$ cat src/rtl/pipeline_hazard_ctrl_pkg.sv
// Shared pipeline control types: the per-cycle control bundle, D-cache miss
// FSM states and default hazard-unit constants.
package pipeline_hazard_ctrl_pkg;

  typedef struct packed {
    logic takebranch;
    logic stall;
    logic dcache_stall;
    logic load_use_stall;
  } control_signals_t;

  typedef enum logic {
    D_IDLE = 1'b0,
    D_MISS = 1'b1
  } dstate_e;

  localparam int MUL_LATENCY_DEFAULT  = 4;
  localparam int MISS_TIMEOUT_DEFAULT = 256;
  localparam int PERF_W_DEFAULT       = 32;

  function automatic logic src_matches(input logic uses, input logic [4:0] src,
                                       input logic [4:0] rd);
    return uses && (src == rd);
  endfunction

endpackage

$ cat src/rtl/hazard_miss_fsm.sv
// D-cache miss sequencer: tracks an outstanding refill, raises the stall for
// its duration and flags a refill that never completes.
module hazard_miss_fsm
  import pipeline_hazard_ctrl_pkg::*;
#(
  parameter int MISS_TIMEOUT = MISS_TIMEOUT_DEFAULT
) (
  input  logic clk_i,
  input  logic rst_ni,
  input  logic req_i,
  input  logic hit_i,
  input  logic fill_done_i,
  output logic dcache_stall_o,
  output logic timeout_err_o
);

  localparam int          TW     = $clog2(MISS_TIMEOUT + 1);
  localparam logic [31:0] ERR_AT = 32'(MISS_TIMEOUT - 1);

  dstate_e         state_q, state_d;
  logic [TW-1:0]   tmo_q, tmo_d;
  logic            err_q, err_d;
  logic            miss_start;

  always_comb begin
    miss_start = (state_q == D_IDLE) && req_i && !hit_i;
    state_d    = state_q;
    tmo_d      = tmo_q;
    err_d      = err_q;
    case (state_q)
      D_IDLE: begin
        if (miss_start) begin
          state_d = D_MISS;
          tmo_d   = '0;
        end
      end
      D_MISS: begin
        if (fill_done_i) state_d = D_IDLE;
        if (tmo_q != {TW{1'b1}}) tmo_d = tmo_q + TW'(1);
        // tmo_q counts completed D_MISS cycles; the flag lands once the
        // current cycle brings the total to MISS_TIMEOUT-1.
        if (32'(tmo_q) + 32'd1 >= ERR_AT) err_d = 1'b1;
      end
      default: state_d = D_IDLE;
    endcase
  end

  always_ff @(posedge clk_i) begin
    if (!rst_ni) begin
      state_q <= D_IDLE;
      tmo_q   <= '0;
      err_q   <= 1'b0;
    end else begin
      state_q <= state_d;
      tmo_q   <= tmo_d;
      err_q   <= err_d;
    end
  end

  assign dcache_stall_o = miss_start || ((state_q == D_MISS) && !fill_done_i);
  assign timeout_err_o  = err_q;

endmodule

$ cat src/rtl/pipeline_hazard_ctrl.sv
// Pipeline hazard controller: combines D-cache miss, multi-cycle multiply and
// load-use hazards into the stall/branch control bundle for the register bank.
module pipeline_hazard_ctrl
  import pipeline_hazard_ctrl_pkg::*;
#(
  parameter int MUL_LATENCY  = MUL_LATENCY_DEFAULT,
  parameter int MISS_TIMEOUT = MISS_TIMEOUT_DEFAULT,
  parameter int PERF_W       = PERF_W_DEFAULT
) (
  input  logic              clock,
  input  logic              reset,
  input  logic [4:0]        id_rs1,
  input  logic [4:0]        id_rs2,
  input  logic              id_uses_rs1,
  input  logic              id_uses_rs2,
  input  logic              ex_is_load,
  input  logic [4:0]        ex_rd,
  input  logic              ex_branch_taken,
  input  logic              ex_mul_start,
  input  logic              mem_dc_req,
  input  logic              mem_dc_hit,
  input  logic              dc_fill_done,
  output control_signals_t  ctrl_signals,
  output logic              miss_timeout_err,
  output logic [PERF_W-1:0] stall_cycles
);

  localparam int             CW           = (MUL_LATENCY > 2) ? $clog2(MUL_LATENCY) : 1;
  localparam logic           START_STALLS = 1'(MUL_LATENCY > 1);
  localparam logic [CW-1:0]  MUL_RELOAD   = (MUL_LATENCY > 2) ? CW'(MUL_LATENCY - 2) : '0;

  logic              dcache_stall;
  logic              mul_busy, mul_load, mul_stall;
  logic              hazard, load_use_stall, stall, takebranch;
  logic [CW-1:0]     mul_cnt_q, mul_cnt_d;
  logic              pend_q, pend_d;
  logic [PERF_W-1:0] perf_q, perf_d;

  hazard_miss_fsm #(
    .MISS_TIMEOUT (MISS_TIMEOUT)
  ) u_miss_fsm (
    .clk_i          (clock),
    .rst_ni         (reset),
    .req_i          (mem_dc_req),
    .hit_i          (mem_dc_hit),
    .fill_done_i    (dc_fill_done),
    .dcache_stall_o (dcache_stall),
    .timeout_err_o  (miss_timeout_err)
  );

  always_comb begin
    // mul_cnt holds the stall cycles still owed after the start cycle, so the
    // start cycle plus the countdown hold EX for MUL_LATENCY-1 extra cycles.
    mul_busy       = (mul_cnt_q != '0);
    mul_load       = ex_mul_start && !mul_busy && !dcache_stall && START_STALLS;
    mul_stall      = mul_busy || mul_load;
    hazard         = ex_is_load && (ex_rd != 5'd0) &&
                     (src_matches(id_uses_rs1, id_rs1, ex_rd) ||
                      src_matches(id_uses_rs2, id_rs2, ex_rd));
    load_use_stall = hazard && !dcache_stall && !mul_stall;
    stall          = dcache_stall || mul_stall || load_use_stall;
    takebranch     = (ex_branch_taken || pend_q) && !stall;

    mul_cnt_d = mul_cnt_q;
    if (mul_load) mul_cnt_d = MUL_RELOAD;
    else if (mul_busy && !dcache_stall) mul_cnt_d = mul_cnt_q - CW'(1);

    pend_d = pend_q;
    if (takebranch) pend_d = 1'b0;
    else if (ex_branch_taken && stall) pend_d = 1'b1;

    perf_d = perf_q;
    if (stall && (perf_q != {PERF_W{1'b1}})) perf_d = perf_q + PERF_W'(1);
  end

  always_ff @(posedge clock) begin
    if (!reset) begin
      mul_cnt_q <= '0;
      pend_q    <= 1'b0;
      perf_q    <= '0;
    end else begin
      mul_cnt_q <= mul_cnt_d;
      pend_q    <= pend_d;
      perf_q    <= perf_d;
    end
  end

  // Outputs are held quiet while reset is asserted, independent of inputs.
  always_comb begin
    ctrl_signals = '0;
    if (reset) begin
      ctrl_signals.takebranch     = takebranch;
      ctrl_signals.stall          = stall;
      ctrl_signals.dcache_stall   = dcache_stall;
      ctrl_signals.load_use_stall = load_use_stall;
    end
  end

  assign stall_cycles = perf_q;

endmodule

$ cat config.mk
export PLATFORM = ihp-sg13g2
export DESIGN_NAME = pipeline_hazard_ctrl
export DESIGN_NICKNAME = d
export VERILOG_FILES = /design/src/rtl/pipeline_hazard_ctrl_pkg.sv /design/src/rtl/hazard_miss_fsm.sv /design/src/rtl/pipeline_hazard_ctrl.sv
export SDC_FILE = /design/constraint.sdc
export NUM_CORES = 1
export LEC_CHECK = 0
export BUFFER_PORTS_ARGS = -buffer_cell sg13g2_buf_2
export CAP_MARGIN = 20
export CORE_MARGIN = 22
export CORE_UTILIZATION = 60
export CTS_CLUSTER_DIAMETER = 50
export CTS_CLUSTER_SIZE = 7
export DETAILED_ROUTE_END_ITERATION = 8
export PLACE_DENSITY = 0.87
export SLEW_MARGIN = 15
export SYNTH_ARGS = -nofsm -noshare
export SYNTH_HDL_FRONTEND = slang
export SYNTH_SLANG_ARGS = --single-unit
$ cat constraint.sdc
create_clock -name clock -period 3.64 [get_ports clock]
set_input_delay 0 -clock clock [delete_from_list [all_inputs] [get_ports clock]]
set_output_delay 0 -clock clock [all_outputs]
set_load 0.02 [all_outputs]
=== Word level (Yosys, flattened, before mapping) ===
Index checks and enable logic that the tools add are counted.
W data, S select, Z words.

* Shift-type cells: 0
* $mul: 0
* Mux-type cells: 9
* Bitwise gates (word level): 2
* Add/subtract/negate cells: 4
* Divide/modulo/power cells: 0
* Order comparisons: 1
* Equality and inequality tests: 6
* Reductions and logical operators: 34

{| class="wikitable"
|+ Operators with widths
! operator !! count
|-
| $add A32 B1 Y32 const B || 1
|-
| $ge A32 B8 Y1 const B || 1
|-
| $ne A32 B32 Y1 const B || 1
|-
| $mux W9 || 2
|-
| $pmux W9 S2 || 1
|-
| $logic_and A1 B1 Y1 || 15
|-
| $add A9 B1 Y10 const B || 1
|-
| $eq A5 B5 Y1 || 2
|-
| $add A9 B1 Y9 const B || 1
|-
| $ne A9 B9 Y1 const B || 1
|-
| $logic_not A1 Y1 || 6
|-
| $logic_or A1 B1 Y1 || 6
|-
| $reduce_bool A5 Y1 || 1
|-
| $mux W2 || 2
|-
| $mux W4 || 1
|-
| $reduce_and A2 Y1 || 2
|-
| $reduce_bool A2 Y1 || 2
|-
| $reduce_or A2 Y1 || 2
|-
| $mux W1 || 2
|-
| $ne A2 B1 Y1 const B || 1
|-
| $ne A2 B2 Y1 const B || 1
|-
| $not A1 Y1 || 2
|-
| $pmux W1 S2 || 1
|-
| $sub A2 B1 Y2 const B || 1
|}

* Bits in read-only memories: 0
* Word-level logic and storage cells: 63
* Output and inout bits: 37
* Bits in writable memories: 0
* Memories: 0
* Register bits: 46
* Bits in latches: 0

=== Logic depth before layout (Yosys ltp) ===
Gate-level depths: netlist of the first run.

* Depth in word-level cells: 13
* Mapped depth: 8

=== Hierarchy ===
From an unflattened synthesis of the first run, not the netlist that was laid out.

* Cells, all modules: 322
* Area total of the unflattened synthesis: 4996.8 µm²

{| class="wikitable"
|+ By module, submodules not included
! module !! times used !! seq. area each (µm²) !! area each (µm²) !! cells each
|-
| pipeline_hazard_ctrl || 1 || 1714.6 || 3839.2 || 247
|-
| hazard_miss_fsm || 1 || 538.9 || 1157.5 || 75
|}

=== Worst setup path before layout of the first run ===
Ideal clock, no wire load.

* Kind: register -> register
* Start: register perf_q[18] (netlist: stall_cycles[18])
* End: register perf_q[8] (netlist: stall_cycles[8])
* Cell stages (with the launch flop): 8
* Period minus slack after synthesis: 1.417 ns
* Data arrival time: 1.296 ns
* Slack: 2.223 ns
* Path buffers: 1
* Setup time: 0.122 ns
* Cell sequence: dfrbpq_1 and4_1 nand4_1 nor4_2 a221oi_1 buf_4 nand3_1 mux2_1

* Longest elaborated chain between the ends: 2

{| class="wikitable"
|+ Ends and longest elaborated chain
! what !! line !! source
|-
| from (decl) || pipeline_hazard_ctrl.sv:37 || <nowiki>logic [PERF_W-1:0] perf_q, perf_d;</nowiki>
|-
| from (signal assigned) || pipeline_hazard_ctrl.sv:84 || <nowiki>perf_q <= perf_d;</nowiki>
|-
| $ne A32 B32 Y1 || pipeline_hazard_ctrl.sv:73 || <nowiki>if (stall && (perf_q != {PERF_W{1'b1}})) perf_d = perf_q + PERF_W'(1);</nowiki>
|-
| $logic_and A1 B1 Y1 || pipeline_hazard_ctrl.sv:73 ||
|}

No other way between the ends.
A chain may end at the register's enable or synchronous reset.

=== Worst setup path after layout of the first run ===
* Start: register perf_q[20] (netlist: stall_cycles[20])
* End: register perf_q[9] (netlist: stall_cycles[9])

Same word-level chain as after synthesis.

==> results.json, run 1 <==
{
  "start_util": 0.6107,
  "status": "completed",
  "setup_viol": 0,
  "period_minus_slack_ns": 1.709,
  "clock-sinks": 46,
  "hold_slack_ns": 0.06943,
  "dpl_worst_slack_ns": 1.955,
  "holdCritPathClass": "input pin to flip-flop",
  "cts_buffer_depth": 2,
  "rr_startpoint": "stall_cycles[20]",
  "hold_viol": 0,
  "ys.flop_type": "dfrbpq_1",
  "ys_top_cells_by_area": "dfrbpq_1 44%, and2_1 6.6%, a21oi_1 5.5%",
  "synthCells": 330,
  "port_buffers": 61,
  "max_stage_delay_ns": 0.33,
  "power_frac_clock": 0.204,
  "cts_resized": 0,
  "routabilityCongestion": 0.5769,
  "clkTransAtPathRegs_ns": 0.05,
  "cts-root-buf": "buf_4",
  "final_nets": 470,
  "drv_cap": 0,
  "grt_pass1_wl_microns": 14880,
  "critPathSlowestCell": "nand4_1",
  "antenna_found_initial": 0,
  "crit_fanout": 8,
  "fanout_violations": 0,
  "yosys_warnings": 1,
  "worstMarginPinSlew_ns": 0.4702,
  "fp-row-count": 24,
  "ir_drop_mv": 1.103,
  "tns_ns": 0,
  "clock_skew_ns": 0.003241,
  "htree_levels": 3,
  "rsz0062_at_grt": "false",
  "clock_latency_ns": 0.23,
  "arrival_ns": 1.82,
  "routed_wirelength_microns": 9497,
  "p_seq_frac": 0.716,
  "area_growth_pct": 19.08,
  "setup_ws_ns": 1.931,
  "cts_tree": "built",
  "post-cts-setup-buffers": 0,
  "grt_max_degree": 9,
  "min_from": "reset",
  "die_w_microns": 136.2,
  "synth.avg_cell_area_sq_um": 15.47,
  "crit_chain": "and4_1 > nand4_1 > nor4_2 > a221oi_1 > buf_1 > nand3_1 > mux2_1",
  "synth.distinct_cells": 33,
  "yosysSeqAreaShare": 0.4414,
  "wire_per_inst_microns": 21.34,
  "fmax_ghz": 0.5852,
  "synth_seq_cells": 46,
  "post-synth-top-area-fraction": 0.4414,
  "io_pins": 62,
  "grt_pass1_vias": 2442,
  "viasPerCell": 5.604,
  "required_ns": 3.75,
  "antenna-diode-count": 0,
  "swShare": 0.1640,
  "postCtsHoldBufs": 2,
  "p_int_uw": 814.1,
  "drt_pass1_iterations": 4,
  "critPathLaunchType": "flip-flop",
  "dieArea_sq_um": 18560,
  "core_sq_um": 8361,
  "dp_hpwl_microns": 7512,
  "grt_usage": 0.07255,
  "well_tap_count": 0,
  "drt_first_iter_violations": 185,
  "ant_nets": 0,
  "die_h_microns": 136.2,
  "p_switching_uw": 159.8,
  "critPathLaunch": "stall_cycles[20]",
  "p_per_area_nw_per_um2": 160.2,
  "slew_headroom": 0.8125,
  "grt_overflow": 0,
  "p_comb_frac": 0.080,
  "endpoint_kind": "flip-flop",
  "drc_errors": 0,
  "timing_worst_setup_path_type": "flip-flop to flip-flop",
  "fin_crit_sh": 0.4695,
  "drv_slew": 0,
  "syn_area_sq_um": 5106,
  "p_leak_nw": 172.0,
  "num_vias": 2494,
  "synth_top_area_cell": "dfrbpq_1",
  "drive_above_1_share": 0.1820,
  "cts_inserted_buffers": 9
}
## per-layer routing
layer / GRT usage / wire length [microns] / vias to the layer above
Metal4: 0.001047 / 258 / 3
Metal2: 0.1976 / 5196 / 1076
Metal3: 0.1039 / 3997 / 44
Metal1: - / - / 1371
Metal5: 0 / 44 / -
## worst paths after layout
| path | cells after the start | to | slack, ns |
|---|---|---|---|
| setup / recovery | 7 | stall_cycles[9] | 1.93 |
| hold / removal | 3 | stall_cycles[12] | 0.07 |
| setup reg to reg | 7 | stall_cycles[9] | 1.93 |
| hold reg to reg | 2 | u_miss_fsm.tmo_q[7] | 0.32 |
## synth_stat cells (7+ instances only)
cell type	n
a21o_1	19
a21oi_1	31
and2_1	37
buf_1	11
dfrbpq_1	46
inv_1	25
mux2_1	12
nand3_1	30
nand4_1	14
nor2_1	26
nor3_1	7
o21ai_1	14
xor2_1	8
## logic make-up after synthesis
family / Yosys count / synth area share
multiplexers: 12 / 0.04264
XOR/XNOR: 11 / 0.03127
buffers and inverters: 44 / 0.06361
other: 1 / 0.001421
AND/OR/NAND/NOR: 149 / 0.2854
flip-flops: 46 / 0.4414
AO/OA/AOI/OAI: 67 / 0.1343
## cell type report
class	count	area, sq um
tie	46	333.8
clock inverter	2	10.89
sequential	46	2253
inverter	25	136.1
multi-input combinational	239	2520
fill	392	2281
timing repair buffer	78	694.9
clock buffer	9	130.6
## state kept, by name, summed over array words and instances, names as in the netlist
| name | flops |
|---|---|
| stall_cycles | 32 |
| u_miss_fsm.tmo_q | 9 |
| mul_cnt_q | 2 |
| pend_q | 1 |
| u_miss_fsm.state_q | 1 |
| u_miss_fsm.timeout_err_o | 1 |
## cell usage in the layout, fill, tap and decap left out, drive strengths merged
cell and instances:
nor2b 2, nor3 9, dlygate4sd3 2, nand3b 3, tiehi 46, a21oi 31, and3 2, o21ai 14
and4 6, inv 27, xnor2 3, xor2 8, mux2 12, a221oi 1, nand2b 3, nand4 14
or3 1, or4 1, a21o 19, buf 85, nand3 30, nor2 26, nand2 6, nor4 9
a22oi 2, and2 37, dfrbpq 46
## power by group through the flow
stage	clock network (mW)	registers [mW]	logic (mW)
5_1_grt	0.229	0.697	0.0854
2_1_floorplan	0	0.707	0.0508
3_3_place_gp	0	0.706	0.0728
4_1_cts	0.208	0.697	0.0769
6_report	0.199	0.698	0.0776
3_5_place_dp	0	0.706	0.0750
## critical path, delay by kind of cell, from the launching register on
family / cells / cell delay (ns)
and+or+nand+nor: 4 / 0.81
DFF: 1 / 0.22
buffers and inverters: 1 / 0.18
AOI/OAI and AO/OA: 1 / 0.23
muxes: 1 / 0.16
## stage by stage
step / area, sq um / util / power (mW) / std cells
2_1_floorplan: 5432 / - / 0.7580 / 375
3_3_place_gp: 5906 / 0.7064 / 0.7784 / 432
3_5_place_dp: 5906 / 0.7064 / 0.7814 / 432
4_1_cts: 6080 / 0.7272 / 0.9817 / 445
5_1_grt: 6080 / 0.7272 / 1.011 / 445
6_report: 6080 / 0.7272 / 0.9741 / 445
Note: power is estimated with default switching activity, not from simulation.
==> run 2: changes to the inputs <==
- ABC_AREA: not set -> 1
- CORE_UTILIZATION: 60 -> 56
- PLACE_DENSITY: 0.87 -> 0.82
- clock period: 3.64 -> 1.7 ns (I/O delays scaled with it)
==> run 2 against run 1 <==
  * The run now ends with setup timing unresolved
  * Global-route usage is 0.40 points higher
  * Final cell count is 18% higher
  * Utilization is 4.6 points higher
  * Area after synthesis is 4.5% lower
  * Clock skew is 0.0040 ns higher
  * Sequential share of layout area is 2.5 points lower
  * Power is 130% higher
  * Largest cell class unchanged
  * Via count is 7.9% higher
  * Fmax is 13% lower
  * Synthesized cell count is 5.5% higher
  * Die area is 1.5% higher
  * Hold slack worse by 0.055 ns
  * Critical endpoint is now stall_cycles[30]
==> results.json, run 2 <==
{
  "wire_per_inst_microns": 19.97,
  "grt_pass1_wl_microns": 16700,
  "drive_above_1_share": 0.2457,
  "synth_top_area_cell": "dfrbpq_1",
  "violations": "setup timing",
  "period_minus_slack_ns": 1.960,
  "final_cell_mix": "70 x buf_2, 55 x nor2_1, 52 x buf_1",
  "cts_tree": "built",
  "grt_usage": 0.07659,
  "p_per_area_nw_per_um2": 337.4,
  "crit_fanout": 5,
  "clkTransAtPathRegs_ns": 0.05,
  "crit_chain": "nand3_1 > nor3_2 > nand4_1 > nor3_2 > nand4_1 > nor3_2 > nand4_1 > buf_2 > nor3_2 > buf_2 > nand4_1 > buf_2 > nand3_1 > nand2_1 > nor2b_1",
  "power_mw": 2.204,
  "syn_area_sq_um": 4873,
  "viasPerCell": 5.126,
  "ys.flop_type": "dfrbpq_1",
  "fin_cells": 525,
  "fp-row-count": 24,
  "slew_headroom": 0.9071,
  "ys_top_cells_by_area": "dfrbpq_1 46%, nor2_1 9.2%, a21oi_1 6.9%",
  "post-synth-top-area-fraction": 0.4624,
  "die_h_microns": 137.3,
  "clock-sinks": 46,
  "ir_drop_mv": 4.294,
  "die_w_microns": 137.3,
  "antenna-diode-count": 0,
  "required_ns": 1.81,
  "timing_worst_setup_path_type": "flip-flop to flip-flop",
  "status": "finished, violations left",
  "cts_buffer_depth": 2,
  "worstMarginPinSlew_ns": 0.2329,
  "fmax_ghz": 0.5101,
  "setup_viol": 32,
  "setup_ws_ns": -0.2602,
  "ant_nets": 0,
  "largest_register_ffs": 32,
  "hold_viol": 0,
  "start_util": 0.5769,
  "fanout_violations": 0,
  "area_growth_pct": 34.03,
  "yosysSeqAreaShare": 0.4624,
  "drt_pass1_iterations": 5,
  "routed_wirelength_microns": 10480,
  "num_vias": 2691,
  "endpoint_kind": "flip-flop",
  "port_buffers": 61,
  "yosys_warnings": 1,
  "clock_latency_ns": 0.23,
  "well_tap_count": 0,
  "yosysMostFrequentCell": "nor2_1",
  "critPathLaunchType": "flip-flop",
  "grt_max_degree": 9,
  "final_nets": 545,
  "dieArea_sq_um": 18850,
  "holdCritPathClass": "input pin to flip-flop",
  "arrival_ns": 2.07,
  "synth_seq_cells": 46,
  "final_common_cell": "buf_2",
  "r2r_slack_ns": -0.26,
  "cts-root-buf": "buf_4",
  "antenna_found_initial": 0,
  "fin_crit_sh": 1.153,
  "drt_first_iter_violations": 168,
  "synth.distinct_cells": 26,
  "dp_hpwl_microns": 8168,
  "drv_cap": 0,
  "routabilityCongestion": 0.5741,
  "grt_pass1_vias": 2785,
  "synth.avg_cell_area_sq_um": 14.00,
  "io_pins": 62,
  "max_stage_delay_ns": 0.19,
  "cts_inserted_buffers": 9,
  "yosys-top-cells-count": "62 x nor2_1, 46 x dfrbpq_1, 45 x nand2_1",
  "grt_overflow": 0,
  "critPathSlowestCell": "dfrbpq_2",
  "dpl.cell_count": 490,
  "htree_levels": 3,
  "drc_errors": 0,
  "hold_slack_ns": 0.01471,
  "tns_ns": -7.189,
  "utilization": 0.7732,
  "clock_skew_ns": 0.007229,
  "p_leak_nw": 155.3,
  "rsz0062_at_grt": "true",
  "drv_slew": 0,
  "synthCells": 348,
  "core_sq_um": 8448
}
-- run 2: changes by cell type after synthesis, sizes merged, moves of 12 or more --
| cell | delta |
|---|---|
| inv | +16 |
| mux2 | -12 |
| and2 | -34 |
| a21o | -19 |
| nand2 | +40 |
| nor2 | +37 |
-- run 2: routing by layer --
| layer | vias up | global-route usage | routed length (microns) |
|---|---|---|---|
| Metal1 | 1471 | - | - |
| Metal3 | 76 | 0.1216 | 4619 |
| Metal5 | - | 0 | 0 |
| Metal2 | 1144 | 0.1937 | 5403 |
| Metal4 | 0 | 0 | 461 |
-- run 2: cells by family after synthesis --
family / after synthesis / synth area share
AO/OA/AOI/OAI: 56 / 0.1068
XOR/XNOR: 16 / 0.04766
buffers and inverters: 53 / 0.07670
flip-flops: 46 / 0.4624
other: 1 / 0.001489
AND/OR/NAND/NOR: 176 / 0.3049
-- run 2: final cells by class --
| cell class | instances | area (sq um) |
|---|---|---|
| multi-input combinational | 248 | 2355 |
| sequential | 46 | 2261 |
| fill | 376 | 1916 |
| timing repair buffer | 128 | 1178 |
| tie | 46 | 333.8 |
| inverter | 41 | 226.8 |
| clock buffer | 14 | 166.9 |
| clock inverter | 2 | 10.89 |
-- run 2: power breakdown --
| group | switching, mW | internal, mW |
|---|---|---|
| Clock | 0.246 | 0.231 |
| Sequential | 0.0102 | 1.49 |
| Combinational | 0.133 | 0.0919 |
-- run 2: path summary, 6_finish.rpt --
kind,start,to,cells after the start
worst max register to register,stall_cycles[2],stall_cycles[30],15
worst max-delay path,stall_cycles[2],stall_cycles[30],15
worst min register to register,u_miss_fsm.timeout_err_o,u_miss_fsm.timeout_err_o,2
worst min-delay path,ex_branch_taken,pend_q,3
-- run 2: per-stage QoR --
| step | cell area (sq um) | setup slack [ns] |
|---|---|---|
| after detailed placement | 6029 | -0.2372 |
| after CTS | 6379 | -0.2188 |
| after global placement | 6029 | -0.1315 |
| after floorplan | 5255 | -0.4790 |
| final | 6532 | -0.2602 |
| after global routing | 6532 | -0.4283 |
-- run 2: critical path: cells and delay by family (launching register included) --
kind	cells	cell delay (ns)
AND/OR/NAND/NOR	12	1.27
buffers and inverters	3	0.38
flip-flops	1	0.19
-- run 2: what timing repair did --
action                                 in CTS  in global routing
setup endpoints to repair                  33                 40
endpoints found under the hold margin       6                  4
pin swaps                                   6                  3
setup buffers                              48                  5
gates resized for setup                    12                 21
hold buffers                                2                  1
==> run 3: changes to the inputs <==
- BUFFER_PORTS_ARGS: -buffer_cell sg13g2_buf_2 -> not set
- CORE_UTILIZATION: 56 -> 62
- DONT_BUFFER_PORTS: not set -> 1
- PLACE_DENSITY: 0.82 -> 0.81
==> run 3 against run 2 <==
  * The run still ends with setup timing unresolved
  * Design area is 5.8% lower
  * Utilization is 2.8 points higher
  * Worst setup slack worse by 0.055 ns
  * Clock skew is 0.0027 ns higher
  * Global-route usage is 0.86 points higher
  * Count of clock-buffer cells in the layout is 2 lower
  * Sequential share of layout area is 2.2 points higher
==> results.json, run 3 (synthesized netlist as in run 2, its figures left out) <==
{
  "core_sq_um": 7679,
  "dp_hpwl_microns": 7886,
  "fmax_ghz": 0.4961,
  "largest_register_ffs": 32,
  "dpl.cell_count": 438,
  "grt_usage": 0.08521,
  "endpoint_kind": "flip-flop",
  "critPathSlowestCell": "dfrbpq_2",
  "grt_pass1_vias": 2630,
  "hold_viol": 0,
  "dpl_worst_slack_ns": -0.2952,
  "holdCritPathClass": "input pin to flip-flop",
  "final_common_cell": "buf_1",
  "drv_slew": 0,
  "p_switching_uw": 390.9,
  "violations": "setup timing",
  "antenna-diode-count": 0,
  "drv_cap": 0,
  "cts_buffer_depth": 2,
  "grt_overflow": 0,
  "cp_num_buf_inv": 1,
  "htree_levels": 3,
  "cp_top_family": "simple AND/OR/NAND/NOR gates",
  "well_tap_count": 0,
  "io_pins": 62,
  "drt_pass1_iterations": 4,
  "num_vias": 2722,
  "worstMarginPinSlew_ns": 0.2200,
  "fp-row-count": 23,
  "port_buffers": 0,
  "area_growth_pct": 26.25,
  "routed_wirelength_microns": 10800,
  "fanout_violations": 0,
  "final_area_sq_um": 6153,
  "crit_fanout": 8,
  "start_util": 0.6347,
  "placed_area_sq_um": 5525,
  "wire_per_inst_microns": 22.32,
  "grt_max_degree": 18,
  "drt_first_iter_violations": 139,
  "fin_crit_sh": 1.186,
  "dieArea_sq_um": 17600,
  "cts_tree": "built",
  "timing_worst_setup_path_type": "flip-flop to flip-flop",
  "p_int_mw": 1.781,
  "final_nets": 506,
  "drive_above_1_share": 0.1446,
  "power_frac_clock": 0.217,
  "final_cell_mix": "69 x buf_1, 49 x nor2_1, 46 x tiehi",
  "status": "finished, violations left",
  "ir_drop_mv": 2.992,
  "p_seq_frac": 0.692,
  "hold_slack_ns": 0.07467,
  "max_stage_delay_ns": 0.19,
  "swShare": 0.1800,
  "p_leak_nw": 124.1,
  "utilization": 0.8013,
  "clkTransAtPathRegs_ns": 0.05,
  "clock_latency_ns": 0.23,
  "viasPerCell": 5.624,
  "routabilityCongestion": 0.5450,
  "slew_headroom": 0.9122,
  "period_minus_slack_ns": 2.016,
  "power_mw": 2.172,
  "antenna_found_initial": 0,
  "drc_errors": 0,
  "clock-sinks": 46,
  "tns_ns": -8.885,
  "die_h_microns": 132.7,
  "rsz0062_at_grt": "true",
  "die_w_microns": 132.7,
  "ant_nets": 0,
  "setup_viol": 32,
  "p_comb_frac": 0.091,
  "p_per_area_nw_per_um2": 353.0,
  "cts-root-buf": "buf_4",
  "required_ns": 1.81,
  "cts_inserted_buffers": 9,
  "critPathLaunchType": "flip-flop",
  "grt_pass1_wl_microns": 16860,
  "arrival_ns": 2.13,
  "crit_top_cell": "nor3_2",
  "clock_skew_ns": 0.009958,
  "crit_chain": "nand3_1 > nor3_2 > nand4_1 > nor3_2 > nand4_1 > nor3_2 > nand4_1 > nor3_2 > nand3_1 > nand2_2 > buf_4 > nor2b_1 > a21oi_1 > nor2_1",
  "setup_ws_ns": -0.3156,
  "fin_cells": 484
}
==> run 3: cell types whose count changed in the layout (fill, tap and decap cells not counted), moves of 2 or more <==
cell           before  now
buf_2              70    9
buf_1              52   69
dlygate4sd3_1       3    9
nor2_1             55   49
nor2_2              8   14
a21oi_1            31   33
a21oi_2             6    4
buf_4              13   11
==> run 3: path summary, 6_finish.rpt <==
kind / start / endpoint / slack (ns) / cells after the start
worst max-delay path: stall_cycles[0] / stall_cycles[15] / -0.32 / 14
worst min-delay path: dc_fill_done / mul_cnt_q[0] / 0.07 / 4
worst max register to register: stall_cycles[0] / stall_cycles[15] / -0.32 / 14
worst min register to register: mul_cnt_q[1] / mul_cnt_q[1] / 0.31 / 2
==> run 3: what timing repair did <==
action | CTS | global route
hold buffers | 9 | 0
pin swaps | 9 | 11
endpoints found under the hold margin | 20 | 0
setup buffers | 53 | 1
resized for setup | 27 | 12
setup endpoints to repair | 33 | 41
==> run 3: worst reg2reg max path: cells and delay by family (launching register included) <==
family	cells	stage delay (ns)
buffers and inverters	1	0.17
DFF	1	0.19
AOI/OAI and AO/OA	1	0.07
and+or+nand+nor	12	1.47
==> run 3: area by class of cell <==
| cell class | count | area, sq um |
|---|---|---|
| Fill cell | 332 | 1526 |
| Inverter | 41 | 226.8 |
| Timing Repair Buffer | 89 | 807.4 |
| Multi-Input combinational cell | 248 | 2359 |
| Sequential cell | 46 | 2263 |
| Clock inverter | 2 | 10.89 |
| Tie cell | 46 | 333.8 |
| Clock buffer | 12 | 152.4 |
==> run 3: layer usage <==
layer | GRT usage | vias to the layer above | wire, microns
Metal5 | 0 | - | 0
Metal4 | 0.0005340 | 0 | 482
Metal3 | 0.1218 | 95 | 4410
Metal2 | 0.2323 | 1232 | 5910
Metal1 | - | 1395 | -
==> run 3: power groups by stage <==
stage | logic [mW] | clock network, mW | registers (mW)
2_1_floorplan | 0.119 | 0 | 1.53
3_3_place_gp | 0.158 | 0 | 1.52
3_5_place_dp | 0.165 | 0 | 1.52
4_1_cts | 0.192 | 0.477 | 1.50
5_1_grt | 0.218 | 0.518 | 1.50
6_report | 0.198 | 0.471 | 1.50
